==> src/rtl/fetch_pkg.sv <==
// Shared types and default parameters for the instruction-fetch stage.
package fetch_pkg;

    typedef enum logic [1:0] {
        REQ,
        WAIT,
        HOLD,
        DROP
    } fetch_state_t;

    localparam int INS_SIZE_DEF = 32;
    localparam int ADDR_W_DEF = 16;
    localparam logic [15:0] RESET_PC_DEF = 16'h0000;

endpackage

==> src/rtl/fetch_pc_register.sv <==
// Program counter: synchronous reset, redirect load, sequential increment.
module pc_register
    import fetch_pkg::*;
#(
    parameter int ADDR_W = ADDR_W_DEF,
    parameter logic [ADDR_W-1:0] RESET_PC = RESET_PC_DEF
) (
    input  logic              clk,
    input  logic              rst,
    input  logic              load_i,
    input  logic [ADDR_W-1:0] load_pc_i,
    input  logic              inc_i,
    output logic [ADDR_W-1:0] pc_o
);

    logic [ADDR_W-1:0] pc_q;
    logic [ADDR_W-1:0] pc_d;

    always_comb begin
        pc_d = pc_q;
        if (load_i) begin
            pc_d = load_pc_i;
        end else if (inc_i) begin
            pc_d = pc_q + ADDR_W'(1);
        end
    end

    always_ff @(posedge clk) begin
        if (rst) begin
            pc_q <= RESET_PC;
        end else begin
            pc_q <= pc_d;
        end
    end

    assign pc_o = pc_q;

endmodule

==> src/rtl/fetch_stage.sv <==
// Instruction fetch: one outstanding imem read, single output slot.
// Optional stall counter output enabled by FETCH_STALL_CNT_EN.
module fetch_stage
    import fetch_pkg::*;
#(
    parameter int INS_SIZE = INS_SIZE_DEF,
    parameter int ADDR_W = ADDR_W_DEF,
    parameter logic [ADDR_W-1:0] RESET_PC = RESET_PC_DEF
) (
    input  logic                clk,
    input  logic                rst,
    output logic                im_req,
    output logic [ADDR_W-1:0]   im_addr,
    input  logic                im_gnt,
    input  logic                im_rvalid,
    input  logic [INS_SIZE-1:0] im_rdata,
    input  logic                redirect_valid,
    input  logic [ADDR_W-1:0]   redirect_pc,
    output logic                if_valid,
    output logic [INS_SIZE-1:0] if_instr,
    output logic [ADDR_W-1:0]   if_pc,
    input  logic                id_ready
`ifdef FETCH_STALL_CNT_EN
    ,
    output logic [31:0]         stall_cnt
`endif
);

    fetch_state_t state_q, state_d;
    logic                valid_q, valid_d;
    logic [INS_SIZE-1:0] instr_q, instr_d;
    logic [ADDR_W-1:0]   npc_q, npc_d;
    logic [ADDR_W-1:0]   pc_q;
    logic                pc_inc;
    logic                slot_free;
    logic                consume;
    logic                issue;

    pc_register #(
        .ADDR_W   (ADDR_W),
        .RESET_PC (RESET_PC)
    ) u_pc (
        .clk       (clk),
        .rst       (rst),
        .load_i    (redirect_valid),
        .load_pc_i (redirect_pc),
        .inc_i     (pc_inc),
        .pc_o      (pc_q)
    );

    assign consume   = valid_q && id_ready;
    assign slot_free = !valid_q || id_ready;
    assign issue     = (state_q == REQ) && slot_free;

    assign im_req  = !rst && issue;
    assign im_addr = rst ? RESET_PC : pc_q;

    always_comb begin
        state_d = state_q;
        valid_d = valid_q && !id_ready;
        instr_d = instr_q;
        npc_d   = npc_q;
        pc_inc  = 1'b0;
        if (redirect_valid) begin
            // Any read already granted must be drained in DROP.
            valid_d = 1'b0;
            unique case (state_q)
                REQ:     state_d = (issue && im_gnt) ? DROP : REQ;
                WAIT:    state_d = im_rvalid ? REQ : DROP;
                HOLD:    state_d = REQ;
                DROP:    state_d = im_rvalid ? REQ : DROP;
                default: state_d = REQ;
            endcase
        end else begin
            unique case (state_q)
                REQ: begin
                    if (issue && im_gnt) begin
                        state_d = WAIT;
                    end
                end
                WAIT: begin
                    if (im_rvalid) begin
                        valid_d = 1'b1;
                        instr_d = im_rdata;
                        npc_d   = pc_q + ADDR_W'(1);
                        pc_inc  = 1'b1;
                        state_d = id_ready ? REQ : HOLD;
                    end
                end
                HOLD: begin
                    if (consume) begin
                        state_d = REQ;
                    end
                end
                DROP: begin
                    if (im_rvalid) begin
                        state_d = REQ;
                    end
                end
                default: state_d = REQ;
            endcase
        end
    end

    always_ff @(posedge clk) begin
        if (rst) begin
            state_q <= REQ;
            valid_q <= 1'b0;
            instr_q <= '0;
            npc_q   <= '0;
        end else begin
            state_q <= state_d;
            valid_q <= valid_d;
            instr_q <= instr_d;
            npc_q   <= npc_d;
        end
    end

    assign if_valid = valid_q;
    assign if_instr = instr_q;
    assign if_pc    = npc_q;

`ifdef FETCH_STALL_CNT_EN
    logic [31:0] stall_q, stall_d;

    always_comb begin
        stall_d = stall_q;
        if (valid_q && !id_ready && (stall_q != 32'hFFFF_FFFF)) begin
            stall_d = stall_q + 32'd1;
        end
    end

    always_ff @(posedge clk) begin
        if (rst) begin
            stall_q <= '0;
        end else begin
            stall_q <= stall_d;
        end
    end

    assign stall_cnt = stall_q;
`endif

endmodule

==> config.mk <==
export PLATFORM = asap7
export DESIGN_NAME = fetch_stage
export DESIGN_NICKNAME = d
export VERILOG_FILES = /design/src/rtl/fetch_pkg.sv /design/src/rtl/fetch_pc_register.sv /design/src/rtl/fetch_stage.sv
export SDC_FILE = /design/constraint.sdc
export NUM_CORES = 1
export LEC_CHECK = 0
export BUFFER_PORTS_ARGS = -buffer_cell BUFx4_ASAP7_75t_R
export CAP_MARGIN = 20
export CORE_MARGIN = 1.2
export CORE_UTILIZATION = 45
export CORNER = TC
export CTS_CLUSTER_DIAMETER = 50
export DETAILED_ROUTE_END_ITERATION = 10
export PLACE_DENSITY = 0.72
export SLEW_MARGIN = 15
export SYNTH_ARGS = -nofsm -noshare
export SYNTH_HDL_FRONTEND = slang
export SYNTH_SLANG_ARGS = --single-unit
==> constraint.sdc <==
# times in ps, capacitances in fF
create_clock -name clk -period 275 [get_ports clk]
set_input_delay 0 -clock clk [delete_from_list [all_inputs] [get_ports clk]]
set_output_delay 0 -clock clk [all_outputs]
set_load 1 [all_outputs]
==> results of run 1 <==
-- layout by cell type (no fill, tap or decap), types with 4 or more instances in the layout --
| cell type | instances |
|---|---|
| AND2x2 | 8 |
| XOR2x2 | 4 |
| BUFx4 | 119 |
| AOI21x1 | 5 |
| AO32x1 | 12 |
| BUFx3 | 20 |
| AO22x1 | 8 |
| OR2x2 | 35 |
| OAI21x1 | 7 |
| BUFx2 | 86 |
| OA211x2 | 39 |
| DFFHQNx1 | 67 |
| NAND2x1 | 10 |
| INVx1 | 55 |
| NOR2x1 | 33 |
| AND3x1 | 12 |
| AO221x1 | 4 |
| OR3x1 | 12 |
| OA21x2 | 11 |
| OR4x1 | 6 |
-- cells by family (layout without fill, tap and decap cells) --
logic type / Yosys count / in the layout / share of synthesized area
xor+xnor: 6 / 6 / 0.02024
compound gates: 94 / 94 / 0.2346
simple gates: 121 / 121 / 0.2282
flops: 67 / 67 / 0.4109
buf+inv: 89 / 288 / 0.1061
-- power by group through the flow --
stage | registers (mW) | clock network [mW] | logic [mW]
global route | 0.307 | 0.208 | 0.129
detailed placement | 0.320 | 0 | 0.104
CTS | 0.307 | 0.200 | 0.123
floorplan | 0.319 | 0 | 0.0596
global placement | 0.319 | 0 | 0.103
finish | 0.307 | 0.197 | 0.123
-- per-layer routing --
metal,vias to the layer above,GRT usage,part of all wire
M1,1660,-,-
M2,2181,0.2049,0.40
M3,279,0.1636,0.46
M4,59,0.02614,0.10
M5,0,0.03371,0.042
M6,0,0,0
M7,-,0,0
-- registers in the layout, indices dropped and copies added, names as in the netlist --
register   flops
if_instr      32
if_pc         16
state_q        2
if_valid       1
u_pc.pc_o     16
-- layout make-up --
class / instances / area (µm²) / area share
tap: 74 / 2.158 / 0.03153
timing repair buffer: 217 / 19.73 / 0.2882
inverter: 56 / 2.464 / 0.03600
sequential: 67 / 19.54 / 0.2855
multi-input combinational: 221 / 22.96 / 0.3355
clock inverter: 3 / 0.2187 / 0.003196
clock buffer: 12 / 1.371 / 0.02003
-- per-stage QoR --
stage / cell area, µm² / worst slack (ps) / total power, mW / hold slack [ps] / utilization
floorplan: 47.55 / 11.19 / 0.3791 / 6.334 / -
global placement: 61.31 / 21.76 / 0.4229 / 32.21 / 0.6013
detailed placement: 61.31 / 18.58 / 0.4235 / 33.09 / 0.6013
CTS: 68.44 / 13.89 / 0.6304 / 2.644 / 0.6712
global route: 68.44 / 8.655 / 0.6440 / 1.354 / 0.6712
finish: 68.44 / 13.59 / 0.6265 / 5.085 / 0.6712
-- critical path, stage by stage, from the launching register on --
cell,delay [ps]
DFFHQNx1,60
OR5x1,55
BUFx3,32
OR3x1,37
XOR2x2,38
AO32x1,24
-- repair_timing --
item	CTS	global route
endpoints found under the hold margin	52	0
hold buffers	76	0
setup endpoints to repair	0	0
-- worst max-delay path by stage --
stage	to	slack [ps]	startpoint	cells past startpoint
floorplan	u_pc.pc_o[10]	11	u_pc.pc_o[2]	6
global placement	u_pc.pc_o[10]	22	u_pc.pc_o[4]	5
detailed placement	u_pc.pc_o[10]	19	u_pc.pc_o[3]	5
CTS	u_pc.pc_o[10]	14	u_pc.pc_o[3]	5
global route	u_pc.pc_o[10]	9	u_pc.pc_o[3]	5
finish	u_pc.pc_o[10]	14	u_pc.pc_o[3]	5
==> out/metrics.cfg, run 1 <==
[global_routing]
grt_max_degree = 46
grt_pass1_vias = 3882
grt_usage = 0.08735
grt_pass1_wl_um = 1850
overflow = 0

[pwr]
p_clk_frac = 0.314
p_per_area_mw_per_mm2 = 9155
p_int_uw = 466.1
pwr-share-seq = 0.490
p_leak_nw = 72.04
p_switching_uw = 160.3
p_sw_frac = 0.2559
combPwrFrac = 0.197
peakVddDrop_mv = 4.080

[synthesis]
synthDistinctLibCells = 29
synth_seq_cells = 67
synth_top_area_frac = 0.4109
synth.top_cells.by_area = DFFHQNx1, OA211x2, OR2x2
ys.flop_type = DFFHQNx1
avgSynthCellArea_um2 = 0.1261
syn_nets = 431
async_flop_share = 0
synth_area_um2 = 47.55
yosysMostFrequentCell = DFFHQNx1
ys_seq_area_frac = 0.4109
synth_cells = 377
synth_common_cells = DFFHQNx1, INVx1, OA211x2, OR2x2, NOR2x1
synth_area_leader_cell = DFFHQNx1
yosys_warnings = 1

[detailed_routing]
drc = 0
ant_nets = 0
route.m3.wl_um = 531
m2Wirelength_um = 468
routed-wl-m4_um = 117
drt_wl_total_um = 1166
first_iter_violations = 71
wl_per_cell_um = 1.794
drt-vias-per-instance = 6.429
drtPass1Iterations = 4
num_vias = 4179

[floorplanning]
die_area_um2 = 160.7
io_pins = 120
core-area_um2 = 102.0
die_h_um = 12.68
start_util = 0.4663
die_w_um = 12.68
fp-row-count = 37

[cells_and_area]
nNetsFinal = 626
final-instance-count-excl-fill = 650
drive_gt1_frac = 0.5764
area_growth_pct = 43.94
nFillCells = 515
diodes = 0

[critical_path]
arrival_ps = 311
r2r-end = u_pc.pc_o[10]
r2r-start = u_pc.pc_o[3]
r2r_slack_ps = 14
end_kind = flip-flop
r2r_cells = 5
worstSetupPathType = reg -> reg
critPathMaxFanout = 10
worst_ep_required_time_ps = 325
critPathLaunchType = flip-flop

[timing]
slew_headroom = 0.6749
layout_min_cycle_time_ps = 261.4
worstMarginPinSlew_ps = 104.0
fin_crit_sh = 0.9506
tns_ps = 0
rsz0062_at_grt = false
fmax_ghz = 3.825
hold_violations = 0
setup_viol = 0
slew_viol_final = 0
skew_ps = 5.945

[placement]
gp_congestion = 0.5134
io_buffers = 119
post-dp-hpwl_um = 800.8
placed_cells = 559

[clock_tree]
cts_resized = 0
post-cts-setup-buffers = 0
clk_latency_ps = 64
cts_max_path_buffers = 2
cts_sinks = 67
numCtsBuffers = 9
clk_pin_slew_ps = 36
cts_tree = built
cts-root-buf = BUFx2
cts_max_level = 3

[hold_path]
worstHoldPathCells = 4
hold_path_end = u_pc.pc_o[4]
worstHoldStart = redirect_pc[4]
holdCritPathClass = in -> reg

[job]
drv_cap = 0

[run_status]
run_status = finished, final reports clean

Note: power is estimated with default switching activity, not from simulation.
==> run 2, diff against run 1 <==
==> constraint.sdc (replaced) <==
# times in ps, capacitances in fF
create_clock -name clk -period 275 [get_ports clk]
set_input_delay 41.25 -clock clk [delete_from_list [all_inputs] [get_ports clk]]
set_output_delay 41.25 -clock clk [all_outputs]
set_load 1 [all_outputs]
==> run 2 against run 1 <==
Against the previous run:
- global-route usage is 0.45 points lower
- maximum frequency is 0.89% lower
- clock-buffer cell count is 1 higher
- clock power is 24% higher
- combinational power is 11% lower
- total power is 5.3% higher
- highest routed layer unchanged
- sequential cell count stayed put
- largest cell class unchanged
==> out/metrics.cfg, run 2 (synthesis results as in run 1) <==
[pwr]
p_sw_frac = 0.2488
p_per_area_mw_per_mm2 = 10240
peakVddDrop_mv = 5.737
total_power_uw = 659.7
p_switching_uw = 164.1
pwr-share-seq = 0.465
p_leak_nw = 68.99
p_int_uw = 495.5
combPwrFrac = 0.165
p_clk_frac = 0.370

[run_status]
run_status = finished, final reports clean

[critical_path]
arrival_ps = 325
crit_buf_inv = 3
path_delay_family = buffers and inverters
critPathLaunchType = flip-flop
cpPeakStageDelay_ps = 64
worst_ep_required_time_ps = 336
crit_chain = BUFx6f -> BUFx3 -> OR3x1 -> BUFx3 -> OR2x2 -> OA211x2
worstSetupPathType = reg -> reg
end_kind = flip-flop
cpMostUsedCell = BUFx3
critPathMaxFanout = 32
cp_slowest_cell = DFFHQNx1

[cells_and_area]
diodes = 0
area_growth_pct = 35.51
nFillCells = 558
largest_reg_flops = 32
layout_common_cells = BUFx4, DFFHQNx1, INVx1
final_util = 0.6319
final_common_cell = BUFx4
drive_gt1_frac = 0.5245
nNetsFinal = 560

[detailed_routing]
drt-vias-per-instance = 6.655
drtPass1Iterations = 3
first_iter_violations = 79
ant_nets = 0
num_vias = 3893
drc = 0
drt_wl_total_um = 1109
wl_per_cell_um = 1.896

[job]
drv_cap = 0

[placement]
io_buffers = 119
post-dp-hpwl_um = 816.9
gp_congestion = 0.5126

[timing]
layout_min_cycle_time_ps = 263.7
slew_headroom = 0.7563
fmax_ghz = 3.791
skew_ps = 5.802
slew_viol_final = 0
fin_crit_sh = 0.9591
worstMarginPinSlew_ps = 77.99
hold_violations = 0
tns_ps = 0
rsz0062_at_grt = false
setup_viol = 0

[clock_tree]
clk_pin_slew_ps = 36
cts_sinks = 67
numCtsBuffers = 9
cts_max_path_buffers = 2
cts_tree = built
cts-root-buf = BUFx2
cts_max_level = 3
clk_latency_ps = 64

[floorplanning]
fp-row-count = 37
die_w_um = 12.68
io_pins = 120
start_util = 0.4663
die_h_um = 12.68
die_area_um2 = 160.7
core-area_um2 = 102.0

[global_routing]
overflow = 0
grt_pass1_vias = 3560
grt_usage = 0.08283
grt_max_degree = 46
grt_pass1_wl_um = 1748

[hold_path]
holdCritPathClass = in -> reg

[run 2: per-layer routing]
| layer | vias up | wire, µm | GRT usage |
|---|---|---|---|
| M7 | - | 0 | 0 |
| M4 | 57 | 111 | 0.03176 |
| M1 | 1529 | - | - |
| M3 | 259 | 481 | 0.1477 |
| M5 | 0 | 48 | 0.02742 |
| M6 | 0 | 0 | 0 |
| M2 | 2048 | 468 | 0.2010 |
[run 2: repair_timing]
| action | in CTS | in global routing |
|---|---|---|
| setup endpoints to repair | 1 | 1 |
| hold endpoints to repair | 2 | 1 |
| resized for setup | 0 | 3 |
| hold buffers | 2 | 1 |
| pin swaps | 0 | 2 |
| setup buffers | 1 | 4 |
| cloned | 0 | 0 |
[run 2: cell type report]
cell class	count	area [µm²]	area share
Clock buffer	13	1.852	0.02874
Clock inverter	3	0.2479	0.003847
Inverter	56	2.464	0.03824
Multi-Input combinational cell	221	23.08	0.3582
Sequential cell	67	19.54	0.3032
Tap cell	74	2.158	0.03349
Timing Repair Buffer	151	15.09	0.2342
[run 2: per-stage QoR]
stage	std cells	worst slack, ps	cell area, µm²	hold WS, ps
after floorplan	377	11.19	47.55	47.58
after global placement	561	21.02	61.48	64.84
after detailed placement	561	18.77	61.48	64.55
after CTS	580	0.003886	63.82	1.865
after global routing	585	4.144	64.43	7.666
final	585	11.25	64.43	10.52
[run 2: final timing paths]
check | start | endpoint | slack (ps) | cells past startpoint
hold / removal | im_rvalid | state_q[0] | 11 | 4
setup reg to reg | state_q[0] | if_instr[15] | 11 | 6
setup / recovery | state_q[0] | if_instr[15] | 11 | 6
hold reg to reg | if_pc[9] | if_pc[9] | 64 | 2
[run 2: worst min-delay path, cell delays in order]
cell and delay [ps]:
BUFx4 22, INVx1 9, AOI22x1 11, NOR2x1 10
[run 2: power groups by stage]
stage / registers [mW] / clock network (mW) / logic, mW
floorplan: 0.319 / 0 / 0.0596
CTS: 0.307 / 0.246 / 0.106
detailed placement: 0.320 / 0 / 0.105
global route: 0.307 / 0.256 / 0.114
finish: 0.307 / 0.244 / 0.109
global placement: 0.320 / 0 / 0.104
==> run 3, diff against run 2 <==
--- a/config.mk
+++ b/config.mk
@@ -5,6 +5,7 @@
 export SDC_FILE = /design/constraint.sdc
 export NUM_CORES = 1
 export LEC_CHECK = 0
+export ABC_AREA = 1
 export BUFFER_PORTS_ARGS = -buffer_cell BUFx4_ASAP7_75t_R
 export CAP_MARGIN = 20
 export CORE_MARGIN = 1.2
==> run 3 against run 2 <==
Against the previous run:
- combinational power up 17%
- clock skew up 0.71 ps
- worst setup slack better by 2.3 ps
- critical path type is now reg -> out
- utilization down 1.1 points
- via count down 4.4%
- largest power group unchanged
- clock power about the same
- global-route usage down 0.41 points
==> out/metrics.cfg, run 3 <==
[critical_path]
end_kind = output port
critPathMaxFanout = 3
critPathLaunchType = flip-flop
r2r-start = state_q[1]
r2r_slack_ps = 19
worst_ep_required_time_ps = 234
arrival_ps = 220
worstSetupPathType = reg -> out
startpoint = state_q[0]
r2r_cells = 5

[cells_and_area]
area_growth_pct = 35.19
nNetsFinal = 588
final_common_cell = BUFx4
largest_reg_flops = 32
layout_common_cells = BUFx4, INVx1, DFFHQNx1
diodes = 0
nFillCells = 605
drive_gt1_frac = 0.4545

[clock_tree]
clk_pin_slew_ps = 36
cts_max_level = 3
numCtsBuffers = 9
cts-root-buf = BUFx2
cts_tree = built
clk_latency_ps = 64
cts_sinks = 67
cts_max_path_buffers = 2

[synthesis]
synth_seq_cells = 67
yosys_warnings = 1
synth_common_cells = INVx1, DFFHQNx1, OA21x2, AOI21x1, NOR2x1
synth_top_area_frac = 0.3996
synth_area_leader_cell = DFFHQNx1
yosysMostFrequentCell = INVx1
synth.top_cells.by_area = DFFHQNx1, OA21x2, AOI21x1
async_flop_share = 0
synth-compound-area-share = 0.3057
ys.flop_type = DFFHQNx1
synth_cells = 399
synth_area_um2 = 48.89
synth_comb_area_leader = compound AO/OA/AOI/OAI gates
ys_seq_area_frac = 0.3996
synth_simple_gate_area_share = 0.1882
synth_xor_area_frac = 0
syn_nets = 453
synthDistinctLibCells = 24
post_synth_fa_ha_maj_area_fraction = 0
avgSynthCellArea_um2 = 0.1225

[timing]
slew_viol_final = 0
fmax_ghz = 3.824
slew_headroom = 0.5983
fin_crit_sh = 0.9509
worstMarginPinSlew_ps = 128.6
setup_slack_ps = 13.51
setup_viol = 0
skew_ps = 6.513
layout_min_cycle_time_ps = 261.5
tns_ps = 0
hold_violations = 0
rsz0062_at_grt = false

[pwr]
p_leak_nw = 67.21
peakVddDrop_mv = 4.353
p_per_area_mw_per_mm2 = 10370

[floorplanning]
io_pins = 120
die_area_um2 = 164.4
fp-row-count = 38
die_h_um = 12.82
die_w_um = 12.82
start_util = 0.4596
core-area_um2 = 106.4

[hold_path]
holdCritPathClass = in -> reg
worstHoldStart = redirect_pc[9]
worstHoldPathCells = 3

[placement]
place_ws_ps = 28.55
gp_congestion = 0.5064
post-dp-hpwl_um = 795
io_buffers = 119

[run_status]
run_status = finished, final reports clean

[detailed_routing]
drt-vias-per-instance = 6.052
first_iter_violations = 71
ant_nets = 0
route.m3.wl_um = 474
m2Wirelength_um = 446
num_vias = 3722
routed-wl-m4_um = 93
drt_wl_total_um = 1056
drtPass1Iterations = 3
drc = 0
wl_per_cell_um = 1.717

[job]
drv_cap = 0

[global_routing]
grt_usage = 0.07870
grt_pass1_vias = 3610
grt_max_degree = 49
overflow = 0
grt_pass1_wl_um = 1701

-- run 3: worst max-delay path, cell delays in order (launching register included) --
cell,delay [ps]
DFFHQNx1,61
BUFx3,26
NAND2x2,14
NOR2x1,15
AND2x2,23
BUFx4f,18
-- run 3: final timing paths --
path                        to
setup reg to reg   if_instr[4]
hold / removal    u_pc.pc_o[9]
setup / recovery        im_req
hold reg to reg   if_instr[23]
-- run 3: routing by layer --
metal | share of wire | vias up | GRT usage
M1 | - | 1534 | -
M2 | 0.42 | 1934 | 0.1855
M3 | 0.45 | 197 | 0.1438
M4 | 0.088 | 57 | 0.02855
M5 | 0.039 | 0 | 0.02817
M6 | 0 | 0 | 0
M7 | 0 | - | 0
-- run 3: layout make-up --
| class | count | area (µm²) | area share |
|---|---|---|---|
| multi-input combinational | 234 | 24.20 | 0.3662 |
| inverter | 76 | 3.368 | 0.05096 |
| timing repair buffer | 146 | 14.62 | 0.2213 |
| sequential | 67 | 19.54 | 0.2956 |
| tap | 76 | 2.216 | 0.03353 |
| clock buffer | 16 | 2.143 | 0.03243 |
-- run 3: stage by stage --
step                      cells  utilization  total power [mW]  cell area (µm²)  hold slack (ps)
final                       615       0.6213            0.6853            66.09            4.522
after global routing        615       0.6213            0.7038            66.09           0.3583
after CTS                   600       0.6105            0.6837            64.94          0.04006
after detailed placement    582       0.5883            0.4439            62.58            67.17
after global placement      582       0.5883            0.4427            62.58            67.27
after floorplan             399            -            0.3986            48.89            49.79
-- run 3: logic make-up (layout without fill, tap and decap cells) --
logic type	after synthesis	in the layout
buffers and inverters	98	238
flip-flops	67	67
AND/OR/NAND/NOR	100	100
AO/OA/AOI/OAI	134	134
-- run 3: repair_timing --
action	4_1_cts	5_1_grt
setup buffers	1	3
pin swaps	1	0
hold buffers	1	12
hold endpoints to repair	1	12
resized for setup	1	1
setup endpoints to repair	1	1
-- run 3: where the power goes --
part           switching (mW)  internal (mW)  total (mW)
combinational          0.0562         0.0705       0.127
clock                   0.104          0.142       0.247
sequential            0.00894          0.303       0.312
